This run uses the ASAP7 PDK with modified .lib files. The gates' delay, capacitance and power values were changed, so the results differ from those of the original ASAP7. The other PDK files (.lef, .gds, wire RC) are unchanged.

<file path="src/rtl/fifo_rd_packer_if.sv">
// Bundle of the FIFO read port and the packed output stream seen by fifo_rd_packer.
// The packer uses the master view and the surrounding environment uses the slave view.
`default_nettype none

interface fifo_rd_packer_if #(
  parameter int DSIZE = 8,
  parameter int PACK  = 4,
  parameter int CNTW  = 16
);
  logic [DSIZE-1:0]      rdata;
  logic                  rempty;
  logic                  rinc;
  logic                  flush;
  logic [DSIZE*PACK-1:0] out_data;
  logic [PACK-1:0]       out_be;
  logic                  out_valid;
  logic                  out_ready;
  logic [CNTW-1:0]       word_count;
  logic                  busy;

  modport master (
    input  rdata, rempty, flush, out_ready,
    output rinc, out_data, out_be, out_valid, word_count, busy
  );

  modport slave (
    output rdata, rempty, flush, out_ready,
    input  rinc, out_data, out_be, out_valid, word_count, busy
  );
endinterface

`default_nettype wire

</file>
<file path="src/rtl/fifo_rd_packer.sv">
// Pops items from a first-word-fall-through FIFO and packs PACK of them into one
// little-endian word on a valid/ready stream; a flush emits a partial word with lane enables.
`default_nettype none

module fifo_rd_packer #(
  parameter int DSIZE = 8,
  parameter int PACK  = 4,
  parameter int CNTW  = 16
) (
  input  logic              rclk,
  input  logic              rrst,
  fifo_rd_packer_if.master  bus
);
  localparam int CW = $clog2(PACK + 1);
  localparam int WW = DSIZE * PACK;

  typedef enum logic [0:0] {
    FILL  = 1'b0,
    DRAIN = 1'b1
  } state_t;

  state_t          state, state_nx;
  logic [CW-1:0]   acc_cnt, acc_cnt_nx;
  logic [WW-1:0]   acc, acc_nx;
  logic            flush_pend, flush_pend_nx;
  logic [WW-1:0]   out_data_q;
  logic [PACK-1:0] out_be_q, be_nx;
  logic            out_valid_q;
  logic [CNTW-1:0] word_count_q;
  logic            pop, xfer, accept;

  assign accept = out_valid_q & bus.out_ready;

  // Lanes below acc_cnt hold real items.
  always_comb begin
    be_nx = '0;
    for (int k = 0; k < PACK; k++) begin
      be_nx[k] = (CW'(k) < acc_cnt);
    end
  end

  always_comb begin
    pop           = 1'b0;
    xfer          = 1'b0;
    acc_nx        = acc;
    acc_cnt_nx    = acc_cnt;
    flush_pend_nx = flush_pend;
    state_nx      = state;
    pop = !rrst && !bus.rempty && (acc_cnt < CW'(PACK)) && !flush_pend;
    case (state)
      FILL: begin
        if (pop) begin
          acc_nx[acc_cnt*DSIZE +: DSIZE] = bus.rdata;
          acc_cnt_nx = acc_cnt + CW'(1);
        end
        if (bus.flush) flush_pend_nx = 1'b1;
        if ((acc_cnt_nx == CW'(PACK)) || flush_pend_nx) state_nx = DRAIN;
      end
      DRAIN: begin
        // A flush arriving here is absorbed: only one can be pending.
        if ((acc_cnt != '0) && (!out_valid_q || bus.out_ready)) begin
          xfer          = 1'b1;
          acc_nx        = '0;
          acc_cnt_nx    = '0;
          flush_pend_nx = 1'b0;
          state_nx      = FILL;
        end else if (flush_pend && (acc_cnt == '0)) begin
          flush_pend_nx = 1'b0;
          state_nx      = FILL;
        end
      end
      default: state_nx = FILL;
    endcase
  end

  always_ff @(posedge rclk) begin
    if (rrst) begin
      state        <= FILL;
      acc          <= '0;
      acc_cnt      <= '0;
      flush_pend   <= 1'b0;
      out_data_q   <= '0;
      out_be_q     <= '0;
      out_valid_q  <= 1'b0;
      word_count_q <= '0;
    end else begin
      state      <= state_nx;
      acc        <= acc_nx;
      acc_cnt    <= acc_cnt_nx;
      flush_pend <= flush_pend_nx;
      // A new word may load in the same cycle the held one is accepted.
      if (xfer) begin
        out_data_q  <= acc;
        out_be_q    <= be_nx;
        out_valid_q <= 1'b1;
      end else if (accept) begin
        out_valid_q <= 1'b0;
      end
      if (accept) word_count_q <= word_count_q + CNTW'(1);
    end
  end

  assign bus.rinc       = pop;
  assign bus.out_data   = out_data_q;
  assign bus.out_be     = out_be_q;
  assign bus.out_valid  = out_valid_q;
  assign bus.word_count = word_count_q;
  assign bus.busy       = (acc_cnt != '0) | out_valid_q | flush_pend;

endmodule

`default_nettype wire

</file>
<file path="src/flat_wrapper.sv">
// flat-port wrapper written by rule: the top's interface ports become plain ports
module fifo_rd_packer_flat 
#(
  parameter int DSIZE = 8,
  parameter int PACK  = 4,
  parameter int CNTW  = 16
)
  (rclk, rrst, bus_rdata, bus_rempty, bus_flush, bus_out_ready, bus_rinc, bus_out_data, bus_out_be, bus_out_valid, bus_word_count, bus_busy);
  fifo_rd_packer_if #(.DSIZE(DSIZE), .PACK(PACK), .CNTW(CNTW)) bus_i ();
  input  logic rclk;
  input  logic rrst;
  input wire logic [$bits(bus_i.rdata)-1:0] bus_rdata;
  input wire logic [$bits(bus_i.rempty)-1:0] bus_rempty;
  input wire logic [$bits(bus_i.flush)-1:0] bus_flush;
  input wire logic [$bits(bus_i.out_ready)-1:0] bus_out_ready;
  output wire logic [$bits(bus_i.rinc)-1:0] bus_rinc;
  output wire logic [$bits(bus_i.out_data)-1:0] bus_out_data;
  output wire logic [$bits(bus_i.out_be)-1:0] bus_out_be;
  output wire logic [$bits(bus_i.out_valid)-1:0] bus_out_valid;
  output wire logic [$bits(bus_i.word_count)-1:0] bus_word_count;
  output wire logic [$bits(bus_i.busy)-1:0] bus_busy;
  assign bus_i.rdata = bus_rdata;
  assign bus_i.rempty = bus_rempty;
  assign bus_i.flush = bus_flush;
  assign bus_i.out_ready = bus_out_ready;
  assign bus_rinc = bus_i.rinc;
  assign bus_out_data = bus_i.out_data;
  assign bus_out_be = bus_i.out_be;
  assign bus_out_valid = bus_i.out_valid;
  assign bus_word_count = bus_i.word_count;
  assign bus_busy = bus_i.busy;
  fifo_rd_packer #(.DSIZE(DSIZE), .PACK(PACK), .CNTW(CNTW)) u_core (.rclk(rclk), .rrst(rrst), .bus(bus_i));
endmodule
</file>
<file path="config.mk">
export PLATFORM = asap7
export DESIGN_NAME = fifo_rd_packer_flat
export DESIGN_NICKNAME = d
export VERILOG_FILES = /design/src/rtl/fifo_rd_packer_if.sv /design/src/rtl/fifo_rd_packer.sv /design/src/flat_wrapper.sv
export SDC_FILE = /design/constraint.sdc
export NUM_CORES = 1
export LEC_CHECK = 0
export ABC_AREA = 1
export BC_NLDM_LIB_FILES = /design/modified/asap7sc7p5t_AO_RVT_FF_nldm_211120.lib /design/modified/asap7sc7p5t_INVBUF_RVT_FF_nldm_220122.lib /design/modified/asap7sc7p5t_OA_RVT_FF_nldm_211120.lib /design/modified/asap7sc7p5t_SIMPLE_RVT_FF_nldm_211120.lib /design/modified/asap7sc7p5t_SEQ_RVT_FF_nldm_220123.lib
export BUFFER_PORTS_ARGS = -buffer_cell BUFx4_ASAP7_75t_R
export CAP_MARGIN = 20
export CELL_PAD_IN_SITES_DETAIL_PLACEMENT = 1
export CELL_PAD_IN_SITES_GLOBAL_PLACEMENT = 1
export CORE_ASPECT_RATIO = 1.5
export CORE_MARGIN = 0.5
export CORE_UTILIZATION = 41
export CORNER = BC
export DETAILED_ROUTE_END_ITERATION = 10
export GPL_ROUTABILITY_DRIVEN = 0
export PLACE_DENSITY = 0.87
export SYNTH_ARGS = -nofsm -noshare
export SYNTH_HDL_FRONTEND = slang
export SYNTH_SLANG_ARGS = --single-unit
</file>
<file path="constraint.sdc">
# times in ps, capacitances in fF
create_clock -name rclk -period 165 [get_ports rclk]
set_input_delay 24.75 -clock rclk [delete_from_list [all_inputs] [get_ports rclk]]
set_output_delay 24.75 -clock rclk [all_outputs]
set_load 1 [all_outputs]
</file>
<file path="asap7_excerpts/config.mk">
# Some lines of asap7/config.mk
# The design's config.mk overrides what is set with ?=.
export DONT_USE_CELLS          = *x1p*_ASAP7* *xp*_ASAP7*
export DONT_USE_CELLS          += SDF* ICG*
export IO_PLACER_H             ?= M4
export IO_PLACER_V             ?= M5
export PLACE_DENSITY ?= 0.60
export MIN_ROUTING_LAYER       ?= M2
export MIN_CLK_ROUTING_LAYER   ?= M4
export MAX_ROUTING_LAYER       ?= M7
</file>
<file path="asap7_excerpts/tech.lef">
# Some lines of asap7/lef/asap7_tech_1x_201209.lef
LAYER M1
  TYPE ROUTING ;
  DIRECTION VERTICAL ;
  PITCH 0.036 ;
  WIDTH 0.018 ;
END M1
LAYER M2
  TYPE ROUTING ;
  DIRECTION HORIZONTAL ;
  WIDTH 0.018 ;
  PITCH 0.045 0.036 ;
END M2
LAYER M3
  TYPE ROUTING ;
  DIRECTION VERTICAL ;
  PITCH 0.036 ;
  WIDTH 0.018 ;
END M3
LAYER M4
  TYPE ROUTING ;
  DIRECTION HORIZONTAL ;
  PITCH 0.048 ;
  WIDTH 0.024 ;
END M4
LAYER M5
  TYPE ROUTING ;
  DIRECTION VERTICAL ;
  PITCH 0.048 ;
  WIDTH 0.024 ;
END M5
LAYER M6
  TYPE ROUTING ;
  DIRECTION HORIZONTAL ;
  PITCH 0.064 ;
  WIDTH 0.032 ;
END M6
LAYER M7
  TYPE ROUTING ;
  DIRECTION VERTICAL ;
  PITCH 0.064 ;
  WIDTH 0.032 ;
  TYPE ROUTING ;
  DIRECTION VERTICAL ;
END M7
# Some lines of asap7/lef/asap7sc7p5t_28_R_1x_220121a.lef
SITE asap7sc7p5t
  CLASS CORE ;
  SIZE 0.054 BY 0.270 ;
END asap7sc7p5t
</file>
<file path="asap7_excerpts/setRC.tcl">
# Some lines of asap7/setRC.tcl
# kohm/um and fF/um, for estimates until the routed wires are extracted.
set_layer_rc -layer M2 -resistance 4.62311E-02 -capacitance 1.84542E-01
set_layer_rc -layer M3 -resistance 3.63251E-02 -capacitance 1.53955E-01
set_layer_rc -layer M4 -resistance 2.03083E-02 -capacitance 1.89434E-01
set_layer_rc -layer M5 -resistance 1.93005E-02 -capacitance 1.71593E-01
set_layer_rc -layer M6 -resistance 1.18619E-02 -capacitance 1.76146E-01
set_layer_rc -layer M7 -resistance 1.25311E-02 -capacitance 1.47030E-01
set_wire_rc -signal -resistance 3.23151E-02 -capacitance 1.73323E-01
set_wire_rc -clock -resistance 5.13971E-02 -capacitance 1.44549E-01
</file>
<file path="asap7_excerpts/modified/cells.lib">
/* modified .lib (not the original values) */
/* Excerpt of the modified library that the flow read. It holds, for a selection of cell families,
   the type with the most total area after synthesis of run 1. It also covers part of the worst
   setup path after layout of run 1. Some of that path's arcs have their delay table, with only the
   index points near the path's slews and loads. Of an arc's conditions, only those that set its
   delay on the path are kept. The other tables are samples, cut to their first index points. Units
   and nominal conditions, the same in each file, are given once. Everything else is left out. */
/* /design/modified/asap7sc7p5t_AO_RVT_FF_nldm_211120.lib (modified) */
library (asap7sc7p5t_AO_RVT_FF_nldm_211120) {
  delay_model : table_lookup;
  capacitive_load_unit (1,ff);
  leakage_power_unit : "1pW";
  time_unit : "1ps";
  voltage_unit : "1V";
  input_threshold_pct_fall : 50;
  input_threshold_pct_rise : 50;
  nom_voltage : 0.77;
  output_threshold_pct_fall : 50;
  output_threshold_pct_rise : 50;
  slew_lower_threshold_pct_fall : 10;
  slew_lower_threshold_pct_rise : 10;
  slew_upper_threshold_pct_fall : 90;
  slew_upper_threshold_pct_rise : 90;
  lu_table_template (delay_template_7x7_x1) {
    variable_1 : input_net_transition;
    variable_2 : total_output_net_capacitance;
  }
  cell (AO21x2_ASAP7_75t_R) {
    area : 0.10206;
    pin (Y) {
      direction : output;
      function : "(A1 * A2) + (B)";
      max_capacitance : 92.16;
      timing () {
        related_pin : "B";
        timing_sense : positive_unate;
        timing_type : combinational;
        when : "(!A1 * A2)";
        cell_fall (delay_template_7x7_x1) {
          index_1 ("5, 10, 20");
          index_2 ("1.44, 2.88, 5.76");
          values ( \
            "15.8153, 17.9759, 21.5683", \
            "16.7958, 18.9639, 22.5534", \
            "18.7528, 20.9059, 24.4875" \
          );
        }
      }
    }
    pin (A1) {
      direction : input;
      capacitance : 0.613439;
      rise_capacitance : 0.613439;
      fall_capacitance : 0.606778;
    }
    pin (A2) {
      direction : input;
      capacitance : 0.629202;
      rise_capacitance : 0.629127;
      fall_capacitance : 0.629202;
    }
    pin (B) {
      direction : input;
      capacitance : 0.629453;
      rise_capacitance : 0.62233;
      fall_capacitance : 0.629453;
    }
  }
  cell (AOI21x1_ASAP7_75t_R) {
    area : 0.11664;
    leakage_power () {
      value : 99.3749;
    }
    pin (Y) {
      direction : output;
      function : "(!A1 * !B) + (!A2 * !B)";
      max_capacitance : 23.04;
    }
    pin (A1) {
      direction : input;
      capacitance : 1.22739;
      rise_capacitance : 1.21105;
      fall_capacitance : 1.22739;
    }
    pin (A2) {
      direction : input;
      capacitance : 1.07887;
      rise_capacitance : 1.07795;
      fall_capacitance : 1.07887;
    }
    pin (B) {
      direction : input;
      capacitance : 1.2292;
      rise_capacitance : 1.2292;
      fall_capacitance : 1.22674;
    }
  }
}
/* /design/modified/asap7sc7p5t_INVBUF_RVT_FF_nldm_220122.lib (modified) */
library (asap7sc7p5t_INVBUF_RVT_FF_nldm_211120) {
  lu_table_template (delay_template_7x7_x1) {
    variable_1 : input_net_transition;
    variable_2 : total_output_net_capacitance;
  }
  cell (BUFx2_ASAP7_75t_R) {
    area : 0.0729;
    leakage_power () {
      value : 125.249;
    }
    pin (Y) {
      direction : output;
      function : "A";
      max_capacitance : 92.16;
    }
    pin (A) {
      direction : input;
      capacitance : 0.709762;
      rise_capacitance : 0.709762;
      fall_capacitance : 0.709348;
    }
  }
  cell (BUFx6f_ASAP7_75t_R) {
    area : 0.1458;
    pin (Y) {
      direction : output;
      function : "A";
      max_capacitance : 184.32;
      timing () {
        related_pin : "A";
        timing_sense : positive_unate;
        timing_type : combinational;
        cell_rise (delay_template_7x7_x1) {
          index_1 ("10, 20, 40");
          index_2 ("11.52, 23.04, 46.08");
          values ( \
            "10.9351, 14.3327, 20.9005", \
            "12.5526, 15.9708, 22.552", \
            "14.817, 18.234, 24.8468" \
          );
        }
      }
    }
    pin (A) {
      direction : input;
      capacitance : 1.63979;
      rise_capacitance : 1.63979;
      fall_capacitance : 1.63543;
    }
  }
  cell (INVx1_ASAP7_75t_R) {
    area : 0.04374;
    leakage_power () {
      value : 42.4011;
    }
    pin (Y) {
      direction : output;
      function : "!A";
      max_capacitance : 46.08;
      timing () {
        related_pin : "A";
        timing_sense : negative_unate;
        timing_type : combinational;
        cell_rise (delay_template_7x7_x1) {
          index_1 ("5, 10");
          index_2 ("0.72, 1.44");
          values ( \
            "4.22141, 5.82654", \
            "5.42272, 7.19338" \
          );
        }
      }
    }
    pin (A) {
      direction : input;
      capacitance : 0.854645;
      rise_capacitance : 0.854598;
      fall_capacitance : 0.854645;
    }
  }
}
/* /design/modified/asap7sc7p5t_OA_RVT_FF_nldm_211120.lib (modified) */
library (asap7sc7p5t_OA_RVT_FF_nldm_211120) {
  lu_table_template (delay_template_7x7_x1) {
    variable_1 : input_net_transition;
    variable_2 : total_output_net_capacitance;
  }
  power_lut_template (power_template_7x7_x1) {
    variable_1 : input_transition_time;
    variable_2 : total_output_net_capacitance;
  }
  cell (OA21x2_ASAP7_75t_R) {
    area : 0.10206;
    leakage_power () {
      value : 92.3465;
    }
    pin (Y) {
      direction : output;
      function : "(A1 * B) + (A2 * B)";
      max_capacitance : 92.16;
      timing () {
        related_pin : "B";
        timing_sense : positive_unate;
        timing_type : combinational;
        when : "(A1 * !A2)";
        cell_rise (delay_template_7x7_x1) {
          index_1 ("5, 10, 20");
          index_2 ("1.44, 2.88, 5.76");
          values ( \
            "11.5166, 13.3278, 16.4366", \
            "12.1685, 13.9785, 17.0876", \
            "13.4414, 15.2489, 18.3605" \
          );
        }
      }
      internal_power () {
        related_pin : "B";
        when : "(!A1 * A2)";
        rise_power (power_template_7x7_x1) {
          index_1 ("5, 10, 20");
          index_2 ("1.44, 2.88");
          values ( \
            "0.181302, 0.189692", \
            "0.176375, 0.184209", \
            "0.172404, 0.17801" \
          );
        }
      }
    }
    pin (A1) {
      direction : input;
      capacitance : 0.797681;
      rise_capacitance : 0.787055;
      fall_capacitance : 0.797681;
    }
    pin (A2) {
      direction : input;
      capacitance : 0.836552;
      rise_capacitance : 0.836552;
      fall_capacitance : 0.836463;
    }
    pin (B) {
      direction : input;
      capacitance : 0.820854;
      rise_capacitance : 0.820854;
      fall_capacitance : 0.811735;
    }
  }
}
/* /design/modified/asap7sc7p5t_SIMPLE_RVT_FF_nldm_211120.lib (modified) */
library (asap7sc7p5t_SIMPLE_RVT_FF_nldm_250407) {
  lu_table_template (delay_template_7x7) {
    variable_1 : input_net_transition;
    variable_2 : total_output_net_capacitance;
  }
  power_lut_template (power_template_7x7) {
    variable_1 : input_transition_time;
    variable_2 : total_output_net_capacitance;
  }
  cell (AND3x1_ASAP7_75t_R) {
    area : 0.08748;
    cell_leakage_power : 88.9856;
    leakage_power () {
      value : 88.9856;
    }
    pin (Y) {
      direction : output;
      function : "(A * B * C)";
      max_capacitance : 46.08;
    }
    pin (A) {
      direction : input;
      capacitance : 0.666388;
      rise_capacitance : 0.66547;
      fall_capacitance : 0.666388;
    }
    pin (B) {
      direction : input;
      capacitance : 0.624696;
      rise_capacitance : 0.624696;
      fall_capacitance : 0.613302;
    }
    pin (C) {
      direction : input;
      capacitance : 0.658325;
      rise_capacitance : 0.658325;
      fall_capacitance : 0.646148;
    }
  }
  cell (AND3x4_ASAP7_75t_R) {
    area : 0.20412;
    pin (Y) {
      direction : output;
      function : "(A * B * C)";
      max_capacitance : 184.32;
      timing () {
        related_pin : "B";
        timing_sense : positive_unate;
        timing_type : combinational;
        cell_fall (delay_template_7x7) {
          index_1 ("5, 10, 20");
          index_2 ("2.88, 5.76");
          values ( \
            "17.166, 19.4573", \
            "18.695, 20.9889", \
            "21.8149, 24.1026" \
          );
        }
      }
    }
    pin (A) {
      direction : input;
      capacitance : 1.10697;
      rise_capacitance : 1.10489;
      fall_capacitance : 1.10697;
    }
    pin (B) {
      direction : input;
      capacitance : 1.06152;
      rise_capacitance : 1.06152;
      fall_capacitance : 1.0286;
    }
    pin (C) {
      direction : input;
      capacitance : 1.09771;
      rise_capacitance : 1.09771;
      fall_capacitance : 1.06366;
    }
  }
  cell (NAND2x1_ASAP7_75t_R) {
    area : 0.08748;
    cell_leakage_power : 58.4182;
    leakage_power () {
      value : 58.4182;
    }
    pin (Y) {
      direction : output;
      function : "(!A) + (!B)";
      max_capacitance : 46.08;
      timing () {
        related_pin : "A";
        timing_sense : negative_unate;
        timing_type : combinational;
        cell_rise (delay_template_7x7) {
          index_1 ("5, 10");
          index_2 ("0.72, 1.44, 2.88");
          values ( \
            "8.60798, 10.8305, 15.1507", \
            "10.4273, 12.6631, 17.0127" \
          );
        }
      }
    }
    pin (A) {
      direction : input;
      capacitance : 1.03582;
      rise_capacitance : 1.03582;
      fall_capacitance : 1.0035;
    }
    pin (B) {
      direction : input;
      capacitance : 1.03733;
      rise_capacitance : 1.03578;
      fall_capacitance : 1.03733;
    }
  }
  cell (NOR2x1_ASAP7_75t_R) {
    area : 0.08748;
    cell_leakage_power : 33.9459;
    leakage_power () {
      value : 33.9459;
    }
    pin (Y) {
      direction : output;
      function : "(!A * !B)";
      max_capacitance : 46.08;
      internal_power () {
        related_pin : "B";
        rise_power (power_template_7x7) {
          index_1 ("5, 10");
          index_2 ("0.72, 1.44, 2.88");
          values ( \
            "0.442911, 0.453146, 0.461379", \
            "0.43153, 0.440019, 0.451205" \
          );
        }
      }
    }
    pin (A) {
      direction : input;
      capacitance : 1.08944;
      rise_capacitance : 1.05275;
      fall_capacitance : 1.08944;
    }
    pin (B) {
      direction : input;
      capacitance : 1.10419;
      rise_capacitance : 1.10419;
      fall_capacitance : 1.10223;
    }
  }
  cell (NOR2x2_ASAP7_75t_R) {
    area : 0.1458;
    pin (Y) {
      direction : output;
      function : "(!A * !B)";
      max_capacitance : 92.16;
      timing () {
        related_pin : "B";
        timing_sense : negative_unate;
        timing_type : combinational;
        cell_rise (delay_template_7x7) {
          index_1 ("10, 20");
          index_2 ("5.76, 11.52");
          values ( \
            "11.7956, 18.397", \
            "14.5552, 21.1904" \
          );
        }
      }
    }
    pin (A) {
      direction : input;
      capacitance : 2.10831;
      rise_capacitance : 2.03878;
      fall_capacitance : 2.10831;
    }
    pin (B) {
      direction : input;
      capacitance : 2.22658;
      rise_capacitance : 2.22658;
      fall_capacitance : 2.22236;
    }
  }
  cell (OR5x1_ASAP7_75t_R) {
    area : 0.11664;
    cell_leakage_power : 61.7118;
    leakage_power () {
      value : 61.7118;
    }
    pin (Y) {
      direction : output;
      function : "(A) + (B) + (C) + (D) + (E)";
      max_capacitance : 46.08;
      timing () {
        related_pin : "A";
        timing_sense : positive_unate;
        timing_type : combinational;
        cell_rise (delay_template_7x7) {
          index_1 ("5, 10");
          index_2 ("0.72, 1.44");
          values ( \
            "10.5881, 12.4799", \
            "11.9298, 13.8213" \
          );
        }
      }
    }
    pin (A) {
      direction : input;
      capacitance : 0.595707;
      rise_capacitance : 0.595707;
      fall_capacitance : 0.593708;
    }
    pin (B) {
      direction : input;
      capacitance : 0.548602;
      rise_capacitance : 0.536638;
      fall_capacitance : 0.548602;
    }
    pin (C) {
      direction : input;
      capacitance : 0.546498;
      rise_capacitance : 0.533953;
      fall_capacitance : 0.546498;
    }
    pin (D) {
      direction : input;
      capacitance : 0.546924;
      rise_capacitance : 0.533405;
      fall_capacitance : 0.546924;
    }
    pin (E) {
      direction : input;
      capacitance : 0.589731;
      rise_capacitance : 0.575352;
      fall_capacitance : 0.589731;
    }
  }
  cell (XOR2x2_ASAP7_75t_R) {
    area : 0.16038;
    cell_leakage_power : 241.312;
    leakage_power () {
      value : 241.312;
    }
    pin (Y) {
      direction : output;
      function : "(A * !B) + (!A * B)";
      max_capacitance : 92.16;
      timing () {
        related_pin : "A";
        timing_sense : non_unate;
        timing_type : combinational;
        cell_rise (delay_template_7x7) {
          index_1 ("5, 10");
          index_2 ("1.44, 2.88");
          values ( \
            "18.3073, 20.3562", \
            "19.4702, 21.5224" \
          );
        }
      }
    }
    pin (A) {
      direction : input;
      capacitance : 1.1452;
      rise_capacitance : 1.05653;
      fall_capacitance : 1.1452;
    }
    pin (B) {
      direction : input;
      capacitance : 1.244;
      rise_capacitance : 1.244;
      fall_capacitance : 1.23648;
    }
  }
}
/* /design/modified/asap7sc7p5t_SEQ_RVT_FF_nldm_220123.lib (modified) */
library (asap7sc7p5t_SEQ_RVT_FF_nldm_220123) {
  lu_table_template (delay_template_7x7) {
    variable_1 : input_net_transition;
    variable_2 : total_output_net_capacitance;
  }
  power_lut_template (passive_power_template_7x1) {
    variable_1 : input_transition_time;
  }
  cell (DFFHQNx1_ASAP7_75t_R) {
    area : 0.2916;
    leakage_power () {
      value : 146.177;
    }
    pin (QN) {
      direction : output;
      function : "IQN";
      max_capacitance : 46.08;
      timing () {
        related_pin : "CLK";
        timing_sense : non_unate;
        timing_type : rising_edge;
        cell_fall (delay_template_7x7) {
          index_1 ("10, 20");
          index_2 ("1.44, 2.88");
          values ( \
            "32.839, 37.9236", \
            "35.2291, 40.3083" \
          );
        }
      }
    }
    pin (CLK) {
      direction : input;
      capacitance : 0.689053;
      rise_capacitance : 0.683033;
      fall_capacitance : 0.689053;
      internal_power () {
        when : "(!D * !QN)";
        fall_power (passive_power_template_7x1) {
          index_1 ("5, 10");
          values ( \
            "0.664244, 0.658882" \
          );
        }
      }
    }
    pin (D) {
      direction : input;
      capacitance : 0.820182;
      rise_capacitance : 0.820182;
      fall_capacitance : 0.817418;
    }
    ff (IQN,IQNN) {
      clocked_on : "CLK";
      next_state : "!D";
    }
  }
}
</file>
(results with the modified .lib)
==> Word level (Yosys, flattened, before mapping) <==
Cells that the tools add are included.
{ "op_classes": {"n_addsub": 3, "magnitude_cmp": 5, "eq_ne": 4, "n_shift": 2, "mux": 21, "bitwise": 4, "n_reduce_logical": 15} }
{ "op_table": {"columns": ["cell", "count"], "rows": [
  ["32-bit two-way mux", 2],
  ["32-bit one-hot mux with 2 select lines", 1],
  ["6-bit negator with 34-bit output", 1],
  ["8-bit by 34-bit variable shift with 32-bit output, first input constant", 1],
  ["8-bit by 34-bit indexed part select with 32-bit output", 1],
  ["32-bit bitwise mux", 1],
  ["16-bit by 1-bit adder with 16-bit output, second input constant", 1],
  ["1-bit two-way mux", 11],
  ["3-bit two-way mux", 3],
  ["1-bit by 3-bit < comparator with 1-bit output, first input constant", 2],
  ["2-bit by 3-bit < comparator with 1-bit output, first input constant", 2],
  ["3-bit one-hot mux with 2 select lines", 1],
  ["1-bit logical AND", 5],
  ["1-bit zero test", 4],
  ["2-bit != test, second input constant", 2],
  ["1-bit one-hot mux with 2 select lines", 2],
  ["3-bit by 1-bit adder with 3-bit output, second input constant", 1],
  ["3-bit == test, second input constant", 1],
  ["3-bit zero test", 1],
  ["3-bit < comparator, second input constant", 1],
  ["3-bit != test, second input constant", 1],
  ["3-bit nonzero test", 1],
  ["1-bit logical OR", 2],
  ["1-bit bitwise OR", 2],
  ["other kinds (4)", 4]
]} }
{ "totals": {"ff_bits": 90, "inputBits": 13, "output_inout_bits": 55, "word_cells": 62} }

==> Logic depth before layout (Yosys ltp) <==
Gate-level depths: netlist of run 1.
{ "depth": {"ltp_word": 10, "depth_mapped": 9, "depth_no_buf": 8} }

==> Worst setup path before layout of run 1 <==
No wires, ideal clock.
{ "synth_path": {"path_type": "flip-flop to flip-flop", "from": "register u_core.acc_cnt[1]", "to": "register u_core.acc[10]", "setup_time_ps": 13.4, "t_arrival_ps": 164.2, "required_ps": 151.6, "path_slack_ps": -12.6, "stages_incl_launch_ff": 9, "n_path_buf": 0, "period_less_slack_ps": 177.6, "cell_sequence": "DFFHQNx1 > AND3x2 > AO21x2 > NOR2x2 > INVx2 > NAND2x2 > INVx3 > NOR2x1 > NOR2x1"} }
{ "synth_between": {"elab_chain_len": 5, "word_cells_on_any_way": 14, "classes_between": "add/sub (1); order compare (1); eq/ne (2); shift (2); mux (3); reduce/logical (5)"} }
{ "synth_lines": {"columns": ["element", "line_no", "text"], "rows": [
  ["start, declared", "fifo_rd_packer.sv:23", "logic [CW-1:0] acc_cnt, acc_cnt_nx;"],
  ["start signal, assigned", "fifo_rd_packer.sv:89", "acc_cnt <= acc_cnt_nx;"],
  ["6-bit negator with 34-bit output or 3-bit < comparator (tied branches)", "fifo_rd_packer.sv:53, fifo_rd_packer.sv:49", null],
  ["8-bit by 34-bit indexed part select with 32-bit output, or another cell as far along", "fifo_rd_packer.sv:53", "acc_nx[acc_cnt*DSIZE +: DSIZE] = bus.rdata;"],
  ["32-bit bitwise mux or 1-bit logical AND (tied branches)", "fifo_rd_packer.sv:53, fifo_rd_packer.sv:49", null],
  ["32-bit two-way mux or 2-bit != test (tied branches)", null, null],
  ["32-bit one-hot mux with 2 select lines or 2-bit AND reduction (tied branches)", null, null],
  ["end signal, assigned", "fifo_rd_packer.sv:88", "acc <= acc_nx;"],
  ["end, declared", "fifo_rd_packer.sv:24", "logic [WW-1:0] acc, acc_nx;"]
]} }
Parallel ways exist; a longest one is shown, timed or not. The select of a mux whose other input is x is not followed.
A chain may end at the register's enable or synchronous reset.

==> Final worst setup path of run 1 <==
{ "layout_path": {"from": "register u_core.acc_cnt[2]", "to": "register u_core.out_be_q[2], in the netlist u_core.bus.out_be[2]"} }
{ "layout_between": {"elab_chain_len": 4, "word_cells_on_any_way": 5, "classes_between": "order compare (1); mux (2); reduce/logical (2)"} }
{ "layout_lines": {"columns": ["element", "line_no", "text"], "rows": [
  ["3-bit nonzero test", "fifo_rd_packer.sv:61", "if ((acc_cnt != '0) && (!out_valid_q || bus.out_ready)) begin"],
  ["1-bit logical AND", "fifo_rd_packer.sv:61", null],
  ["1-bit two-way mux", "fifo_rd_packer.sv:61", null],
  ["1-bit two-way mux", "fifo_rd_packer.sv:50", "case (state)"],
  ["end signal, assigned", "fifo_rd_packer.sv:94", "out_be_q <= be_nx;"],
  ["end, declared", "fifo_rd_packer.sv:27", "logic [PACK-1:0] out_be_q, be_nx;"]
]} }
Parallel ways exist; a longest one is shown, timed or not.

==> The excerpt's cells in the synthesized netlist of run 1 <==
{ "synth_cells_by_type": {"columns": ["lib_cell", "count", "area_um2"], "rows": [
  ["DFFHQNx1", 90, 26.244],
  ["OA21x2", 72, 7.348],
  ["NOR2x1", 72, 6.299],
  ["INVx1", 89, 3.893],
  ["AND3x1", 34, 2.974],
  ["AOI21x1", 16, 1.866],
  ["BUFx2", 24, 1.750],
  ["NAND2x1", 13, 1.137],
  ["XOR2x2", 2, 0.321],
  ["NOR2x2", 1, 0.146],
  ["OR5x1", 1, 0.117],
  ["AO21x2", 1, 0.102],
  ["other types (17)", 95, 10.920],
  ["total", 510, 63.117]
]} }

==> Slew, load and delay along the final worst setup path of run 1 <==
Extracted parasitics: loads include the wires, and delays are computed at the effective capacitance, not at the whole load.
{ "layout_path_start": {"path_type": "flip-flop to flip-flop", "launch_clk_at_ps": 32.1} }
{ "layout_path_arcs": {"columns": ["lib_cell", "pins", "edges", "wire_delay_in_ps", "input_slew_ps", "fanout", "output_load_fF", "cell_delay_ps", "out_arrival_ps"], "rows": [
  ["DFFHQNx1", "CLK->QN", "rise->fall", 0.0, 15.5, 2, 2.16, 36.6, 68.7],
  ["BUFx3", "A->Y", "fall->fall", 0.2, 19.0, 2, 2.12, 10.8, 79.7],
  ["AND3x4", "B->Y", "fall->fall", 0.3, 4.9, 2, 1.61, 16.1, 96.1],
  ["AO21x2", "B->Y", "fall->fall", 0.1, 6.6, 4, 4.73, 20.4, 116.6],
  ["NOR2x2", "B->Y", "fall->rise", 0.4, 14.9, 3, 6.12, 13.4, 130.4],
  ["BUFx6f", "A->Y", "rise->rise", 0.3, 23.0, 19, 21.62, 14.1, 144.9],
  ["BUFx6f", "A->Y", "rise->rise", 3.1, 19.9, 18, 18.50, 12.7, 160.6],
  ["OA21x2", "B->Y", "rise->rise", 3.7, 19.0, 1, 0.91, 12.6, 176.9],
  ["OA21x2", "A1->Y", "rise->rise", 0.1, 5.1, 1, 1.06, 10.7, 187.7]
]} }
{ "layout_path_end": {"t_arrival_ps": 187.8, "required_ps": 191.1, "path_slack_ps": 3.3} }

(results with the modified .lib)
==> flow_summary.ini, run 1 <==
[timing]
finalCritPeriodShare = 0.980
min_period_ps = 162
finalSetupViolCount = 0
report.final.hold_viol_count = 0
relSlewSlack = 0.768
clock_skew_ps = 3.20
tightest_slew_ps = 74.2
fmax_mhz = 6190
holdWs_ps = 11.0
tns_ps = 0
drv_slew = 0

[finish]
drive_gt1_frac = 0.376
fin_util = 0.507
syn2layout_area_growth_pct = 22.0
nets = 616
final_cell_count_no_fill = 719
fillers = 1059
n_antenna_cell = 0

[grt]
grt_util_all_layers = 0.0895
grt_max_degree = 35
grt_overflow_total = 0
grt_pass1_wl_um = 2040
grt_pass1_vias = 4348

[synth]
syn_area_per_cell_um2 = 0.124
synthDistinctLibCells = 29
syn-cell-area_um2 = 63.1
synthTopCellsByArea = DFFHQNx1, OA21x2, NOR2x1
syn_nets = 523
yosysWarnings = 1
synth_top_cell_by_area = DFFHQNx1
yosysSeqAreaShare = 0.416
synth_seq_cells = 90
synth_cells = 510
synth_top_area_frac = 0.416

[clock_network]
holdBufCountCts = 0
numCtsBuffers = 9
cts_max_path_buffers = 2
clkSinkCount = 90
root_buffer = BUFx4
clock_latency_ps = 33
clkTransAtPathRegs_ps = 16
htreeDepth = 3
cts_tree = done

[floorplan]
fp.dieH_um = 16.2
start_util = 0.416
fp.dieArea_um2 = 180
rows = 56
ioPinCount = 68
die_w_um = 11.1
coreArea_um2 = 152

[drt]
drc = 0
viasPerCell = 6.02
vias = 4327
finalWirelength_um = 1270
drt-initial-drc-count = 65
ant_nets = 0
first_pass_iters = 2
wl_per_cell_um = 1.76

[setup_path]
cp.required_ps = 191
critPathArrivalTime_ps = 188
cp_max_fo = 19
end_kind = flip-flop
critical_path_class = flip-flop to flip-flop
cp-start-kind = flip-flop

[outcome]
outcome = complete, no violations

[placed_design]
dp_hpwl_um = 988
numPortBuffers = 67
numPlacedInstances = 698

[run]
maxCapViolCount = 0

[min_path]
hold_path_class = primary input to flip-flop

[pwr]
power.density_mw_per_mm2 = 21600
p_leak_nw = 56.3
irDropWorstVdd_mv = 6.24
-- state kept, by name (all words and copies together) (netlist names) --
| register | flops |
|---|---|
| u_core.flush_pend | 1 |
| u_core.state | 1 |
| u_core.bus.out_valid | 1 |
| u_core.bus.out_be | 4 |
| u_core.bus.word_count | 16 |
| u_core.acc_cnt | 3 |
| u_core.bus.out_data | 32 |
| u_core.acc | 32 |
-- Yosys cell counts, drive strengths merged --
| cell | number |
|---|---|
| NOR3 | 11 |
| NOR2 | 73 |
| AO21 | 19 |
| INV | 94 |
| AOI22 | 5 |
| DFFHQN | 90 |
| AOI21 | 16 |
| XOR2 | 2 |
| OR5 | 1 |
| OR2 | 1 |
| OR3 | 1 |
| OAI21 | 30 |
| OA21 | 72 |
| NAND2 | 18 |
| AOI211 | 1 |
| AND2 | 11 |
| OA211 | 2 |
| NAND3 | 3 |
| AND3 | 35 |
| BUF | 25 |
-- worst max-delay path, stage by stage (launching register included) --
cell      delay, ps
DFFHQNx1         37
BUFx3            11
AND3x4           16
AO21x2           20
NOR2x2           13
BUFx6f           14
BUFx6f           13
OA21x2           13
OA21x2           11
-- where the power goes --
group	switching [mW]	total, mW	internal [mW]
registers	0.0249	0.844	0.820
logic	0.212	0.337	0.125
clock network	0.378	0.482	0.104
total	0.614	1.66	1.05
-- worst paths after layout --
| kind | from | end | slack, ps | depth (start not counted) |
|---|---|---|---|---|
| hold / removal | bus_out_ready | u_core.bus.word_count[13]$_SDFFE_PP0P_ | 11 | 3 |
| setup / recovery | u_core.acc_cnt[2]$_SDFFE_PP0P_ | u_core.bus.out_be[2]$_SDFFE_PP0P_ | 3 | 8 |
| hold reg to reg | u_core.acc[0]$_SDFFE_PP0P_ | u_core.acc[0]$_SDFFE_PP0P_ | 32 | 1 |
| setup reg to reg | u_core.acc_cnt[2]$_SDFFE_PP0P_ | u_core.bus.out_be[2]$_SDFFE_PP0P_ | 3 | 8 |
-- area by class of cell --
type | count | area, um^2 | area share
clock buffers | 9 | 0.919 | 0.0119
clock inverters | 6 | 0.539 | 0.00700
inverters | 94 | 4.30 | 0.0559
multi-input cells | 301 | 31.0 | 0.403
flip-flops and latches | 90 | 26.3 | 0.341
well taps | 112 | 3.27 | 0.0424
repair buffers | 106 | 10.7 | 0.138
repair inverters | 1 | 0.0583 | 0.000757
-- metrics by stage --
step / instance area, um^2 / power, mW / setup WS, ps
after CTS: 76.5 / 1.67 / 2.79
after global placement: 75.0 / 1.20 / 4.64
after floorplan: 63.4 / 1.12 / -10.3
final: 77.0 / 1.66 / 3.32
after detailed placement: 75.0 / 1.21 / 2.12
after global routing: 77.0 / 1.71 / -0.342
-- placed cells by master (no fill, tap or decap), types with 2 or more instances in the layout --
cell       n
INVx4      4
NOR3x1    11
NAND2x1   13
AND2x2    10
OA21x2    72
AO21x1    18
AND3x1    34
NOR2x1    70
INVx1     87
INVx2      4
AOI21x1   16
BUFx3     32
NOR2x2     3
DFFHQNx1  89
OA211x2    2
BUFx6f     7
XOR2x2     2
AOI22x1    5
NAND3x1    3
OAI21x1   30
BUFx4     76
INVx3      4
NAND2x2    5
-- repair_timing --
action | in CTS | in global routing
setup buffers | 1 | 4
setup endpoints to repair | 1 | 37
gates cloned | 0 | 1
resized for setup | 0 | 4
-- layer usage --
layer | track usage | wire, um | vias up
M1 | - | - | 1805
M2 | 0.168 | 445 | 2351
M3 | 0.206 | 716 | 125
M4 | 0.0243 | 62 | 46
M5 | 0.0307 | 41 | 0
M6 | 0 | 0 | 0
M7 | 0 | 0 | -
-- cell families after synthesis --
family,after synthesis,synth area share
buffers and inverters,119,0.0963
flip-flops,90,0.416
AO/OA/AOI/OAI,145,0.246
XOR/XNOR,2,0.00508
AND/OR/NAND/NOR,154,0.237
Note: power is estimated with default switching activity, not from simulation.
==> run 2, diff against run 1 <==
Settings changed: PLACE_DENSITY 0.87 to 0.75.
(results with the modified .lib)
==> flow_summary.ini, run 2 (synthesized netlist as in run 1, its figures left out) <==
[drt]
drt-initial-drc-count = 34
m4WireLength_um = 58
ant_nets = 0
first_pass_iters = 4
viasPerCell = 6.09
wl_per_cell_um = 1.72
drc = 0
wl_m3_um = 670
vias = 4339
finalWirelength_um = 1220
m2_length_um = 463

[finish]
nets = 610
fin_util = 0.507
layout_common_cells = DFFHQNx1, INVx1, BUFx4
layout_commonest_cell = DFFHQNx1
syn2layout_area_growth_pct = 22.0
regArea_um2 = 26.3
fillers = 1028
drive_gt1_frac = 0.369
n_antenna_cell = 0
multi_input_area_um2 = 31.0

[floorplan]
die_w_um = 11.1
coreArea_um2 = 152
ioPinCount = 68
fp.dieH_um = 16.2
fp.dieArea_um2 = 180
rows = 56
start_util = 0.416

[pwr]
combPwrFrac = 0.203
clockPowerShare = 0.287
power.switching_uw = 593
intPower_mw = 1.06
p_leak_nw = 56.4
swShare = 0.359
power.density_mw_per_mm2 = 21500
pwr-share-seq = 0.511
irDropWorstVdd_mv = 5.72

[placed_design]
dp_hpwl_um = 954
numPortBuffers = 67

[clock_network]
htreeDepth = 3
clkSinkCount = 90
cts_max_path_buffers = 2
numCtsBuffers = 9
clock_latency_ps = 32
holdBufCountCts = 0
cts_tree = done
root_buffer = BUFx4
clkTransAtPathRegs_ps = 16

[min_path]
hold_path_class = primary input to flip-flop

[timing]
report.final.hold_viol_count = 0
clock_skew_ps = 2.92
tightest_slew_ps = 56.4
finalCritPeriodShare = 0.968
drv_slew = 0
fmax_mhz = 6260
relSlewSlack = 0.824
rsz0062_at_grt = false
min_period_ps = 160
finalSetupViolCount = 0
tns_ps = 0

[grt]
grt_max_degree = 40
grt_overflow_total = 0
grt_pass1_wl_um = 2030
grt_util_all_layers = 0.0874
grt_pass1_vias = 4436

[setup_path]
slowest_stage = DFFHQNx2
cp_max_fo = 4
cpMostUsedCell = BUFx3
cp-start-kind = flip-flop
crit_family = buffers and inverters
path_buf_inv = 4
end_kind = output pin
path_cells = BUFx3 -> INVx1 -> BUFx3 -> OR5x1 -> BUFx4
critical_path_class = flip-flop to output pin
crit_path_max_incr_delay_ps = 39
cp.required_ps = 140
critPathArrivalTime_ps = 135

[run]
maxCapViolCount = 0

[outcome]
outcome = complete, no violations
[run 2: changes by cell type in the layout (fill, tap and decap cells not counted)]
cell	previous run	this run
BUFx3	32	24
BUFx4f	0	2
BUFx6f	7	9
BUFx24	0	1
INVx2	4	3
INVx4	4	3
INVx6	1	0
[run 2: final cells by class]
class | count | share of cell area
inverter | 94 | 0.0559
tap | 112 | 0.0424
clock inverter | 4 | 0.00435
multi-input combinational | 301 | 0.403
timing repair buffer | 101 | 0.139
sequential | 90 | 0.341
clock buffer | 11 | 0.0150
[run 2: routing by layer]
metal | track usage | vias to the layer above | part of all wire
M7 | 0 | - | 0
M6 | 0 | 0 | 0
M5 | 0.0248 | 0 | 0.025
M4 | 0.0214 | 43 | 0.047
M3 | 0.194 | 138 | 0.55
M2 | 0.181 | 2365 | 0.38
M1 | - | 1793 | -
[run 2: path summary, 6_finish.rpt]
kind / startpoint / endpoint / slack, ps / cells after the start
worst max register to register: u_core.acc_cnt[1]$_SDFFE_PP0P_ / u_core.acc[30]$_SDFFE_PP0P_ / 6 / 9
worst max-delay path: u_core.acc_cnt[1]$_SDFFE_PP0P_ / bus_busy / 5 / 5
worst min-delay path: bus_out_ready / u_core.bus.word_count[15]$_SDFFE_PP0P_ / 12 / 3
worst min register to register: u_core.acc[0]$_SDFFE_PP0P_ / u_core.acc[0]$_SDFFE_PP0P_ / 31 / 1
[run 2: metrics by stage]
stage	hold slack, ps	setup WS, ps	power, mW	area, um^2	std cells
3_3_place_gp	31.0	6.25	1.20	75.5	698
3_5_place_dp	31.3	3.36	1.21	75.5	698
4_1_cts	11.1	1.90	1.66	77.0	713
5_1_grt	10.8	1.38	1.70	77.0	713
2_1_floorplan	30.1	-10.3	1.12	63.4	510
6_report	11.8	5.27	1.65	77.0	713
[run 2: timing repair]
| item | CTS | global route |
|---|---|---|
| setup buffers | 0 | 0 |
| resized for setup | 0 | 2 |
| endpoints found under the setup margin | 0 | 2 |
[run 2: tightest hold or removal path: cells and delay by family]
| kind | cells | cell delay [ps] |
|---|---|---|
| compound gates | 2 | 18 |
| buf+inv | 1 | 11 |
[run 2: power groups by stage]
stage               registers, mW  logic [mW]  clock network (mW)
global placement            0.870       0.332                   0
finish                      0.844       0.335               0.474
floorplan                   0.870       0.252                   0
global route                0.845       0.352               0.501
detailed placement          0.871       0.337                   0
CTS                         0.845       0.338               0.480
==> run 3, diff against run 2 <==
Clock period 165 ps to 140 ps, I/O delays scaled along.
(results with the modified .lib)
==> flow_summary.ini, run 3 (synthesized netlist as in run 1, its figures left out) <==
[setup_path]
ff2ff_path_depth = 9
path_cells = BUFx3 -> AND3x4 -> AO21x2 -> NOR2x2 -> INVx3 -> NAND2x2 -> BUFx6f -> OAI21x1 -> NOR2x1
reg2reg_to = u_core.acc[14]$_SDFFE_PP0P_
reg2reg_setup_slack_ps = -17
crit_family = simple AND/OR/NAND/NOR gates
critical_path_class = flip-flop to flip-flop
slowest_stage = DFFHQNx1
startpoint = u_core.acc_cnt[0]$_SDFFE_PP0P_
path_buf_inv = 3
cp-start-kind = flip-flop
critPathArrivalTime_ps = 183
end_kind = flip-flop
cp.required_ps = 166
crit_path_max_incr_delay_ps = 37
cp_max_fo = 6
r2r_start = u_core.acc_cnt[0]$_SDFFE_PP0P_
crit_cells = 9

[clock_network]
holdBufCountCts = 0
clkSinkCount = 90
clock_latency_ps = 33
htreeDepth = 3
numCtsBuffers = 9
cts_max_path_buffers = 2
cts_tree = done
clkTransAtPathRegs_ps = 17
root_buffer = BUFx4

[finish]
layout_commonest_cell = DFFHQNx1
design_area_um2 = 82.1
final_cell_count_no_fill = 756
layout_common_cells = DFFHQNx1, INVx1, BUFx4
nets = 652
drive_gt1_frac = 0.429
n_antenna_cell = 0
syn2layout_area_growth_pct = 30.0

[min_path]
hp-start = bus_out_ready
worstHoldEndpoint = u_core.bus.word_count[13]$_SDFFE_PP0P_
holdPathStages = 3
hold_path_class = primary input to flip-flop

[timing]
min_period_ps = 157
rsz0062_at_grt = true
drv_slew = 0
fmax_mhz = 6360
finalCritPeriodShare = 1.12
relSlewSlack = 0.838
finalSetupViolCount = 71
setup_slack_ps = -17.3
clock_skew_ps = 3.34
report.final.hold_viol_count = 0
tns_ps = -835
tightest_slew_ps = 51.9

[grt]
grt_util_all_layers = 0.0905
grt_pass1_vias = 4594
grt_overflow_total = 0
grt_pass1_wl_um = 2120
grt_max_degree = 26

[placed_design]
place_ws_ps = -19.3
dp_hpwl_um = 1000
numPortBuffers = 67
numPlacedInstances = 728
place_area_um2 = 78.0

[drt]
ant_nets = 0
drc = 0
wl_m3_um = 706
viasPerCell = 5.94
first_pass_iters = 3
wl_per_cell_um = 1.72
finalWirelength_um = 1300
m2_length_um = 497
m4WireLength_um = 56
drt-initial-drc-count = 38
vias = 4491

[outcome]
outcome = complete, but fails checks
violations = setup timing

[pwr]
total_power_mw = 2.01
power.density_mw_per_mm2 = 24400
p_leak_nw = 66.3
irDropWorstVdd_mv = 6.55

[run]
maxCapViolCount = 0

[floorplan]
die_w_um = 11.1
rows = 56
fp.dieArea_um2 = 180
start_util = 0.416
coreArea_um2 = 152
ioPinCount = 68
fp.dieH_um = 16.2
## run 3: cell count changes in the layout (fill, tap and decap cells not counted), sizes merged
| cell | change |
|---|---|
| BUF | +41 |
| INV | +2 |
## run 3: metal layers
metal / up-vias / share of wire / track usage
M5: 0 / 0.030 / 0.0264
M7: - / 0 / 0
M4: 49 / 0.043 / 0.0207
M2: 2437 / 0.38 / 0.189
M3: 129 / 0.54 / 0.200
M6: 0 / 0 / 0
M1: 1876 / - / -
## run 3: metrics by stage
stage	hold WS (ps)	utilization
2_1_floorplan	29.3	-
3_3_place_gp	31.1	0.514
3_5_place_dp	31.3	0.514
4_1_cts	5.43	0.530
5_1_grt	4.92	0.540
6_report	5.63	0.540
## run 3: worst reg2reg max path, delay by kind of cell (launching register included)
| kind | cells | stage delay (ps) |
|---|---|---|
| compound gates | 2 | 27 |
| buf+inv | 3 | 34 |
| flops | 1 | 37 |
| simple gates | 4 | 53 |
## run 3: repair_timing
item / in CTS / in global routing
gates resized for setup: 14 / 16
pin swaps: 34 / 7
endpoints found under the setup margin: 73 / 78
gates cloned: 0 / 3
setup buffers: 5 / 5
## run 3: power breakdown
group          total, mW  switching, mW  internal, mW  leakage, nW
Sequential         0.993         0.0279         0.965         14.4
Combinational      0.432          0.264         0.168         50.3
Clock              0.580          0.451         0.129         1.58
## run 3: layout make-up
cell class	instances	area [um^2]
flip-flops and latches	90	26.3
well taps	112	3.27
repair buffers	143	14.9
multi-input cells	301	31.8
inverters	94	4.30
clock buffers	10	0.991
fillers	1094	69.8
clock inverters	6	0.539
## run 3: how the worst max path moves through the flow
stage | end | slack (ps)
after global routing | u_core.acc[14]$_SDFFE_PP0P_ | -22
after global placement | u_core.acc[30]$_SDFFE_PP0P_ | -17
after CTS | u_core.acc[14]$_SDFFE_PP0P_ | -14
after detailed placement | u_core.acc[26]$_SDFFE_PP0P_ | -19
after floorplan | u_core.acc[10]$_SDFFE_PP0P_ | -35
final | u_core.acc[14]$_SDFFE_PP0P_ | -17
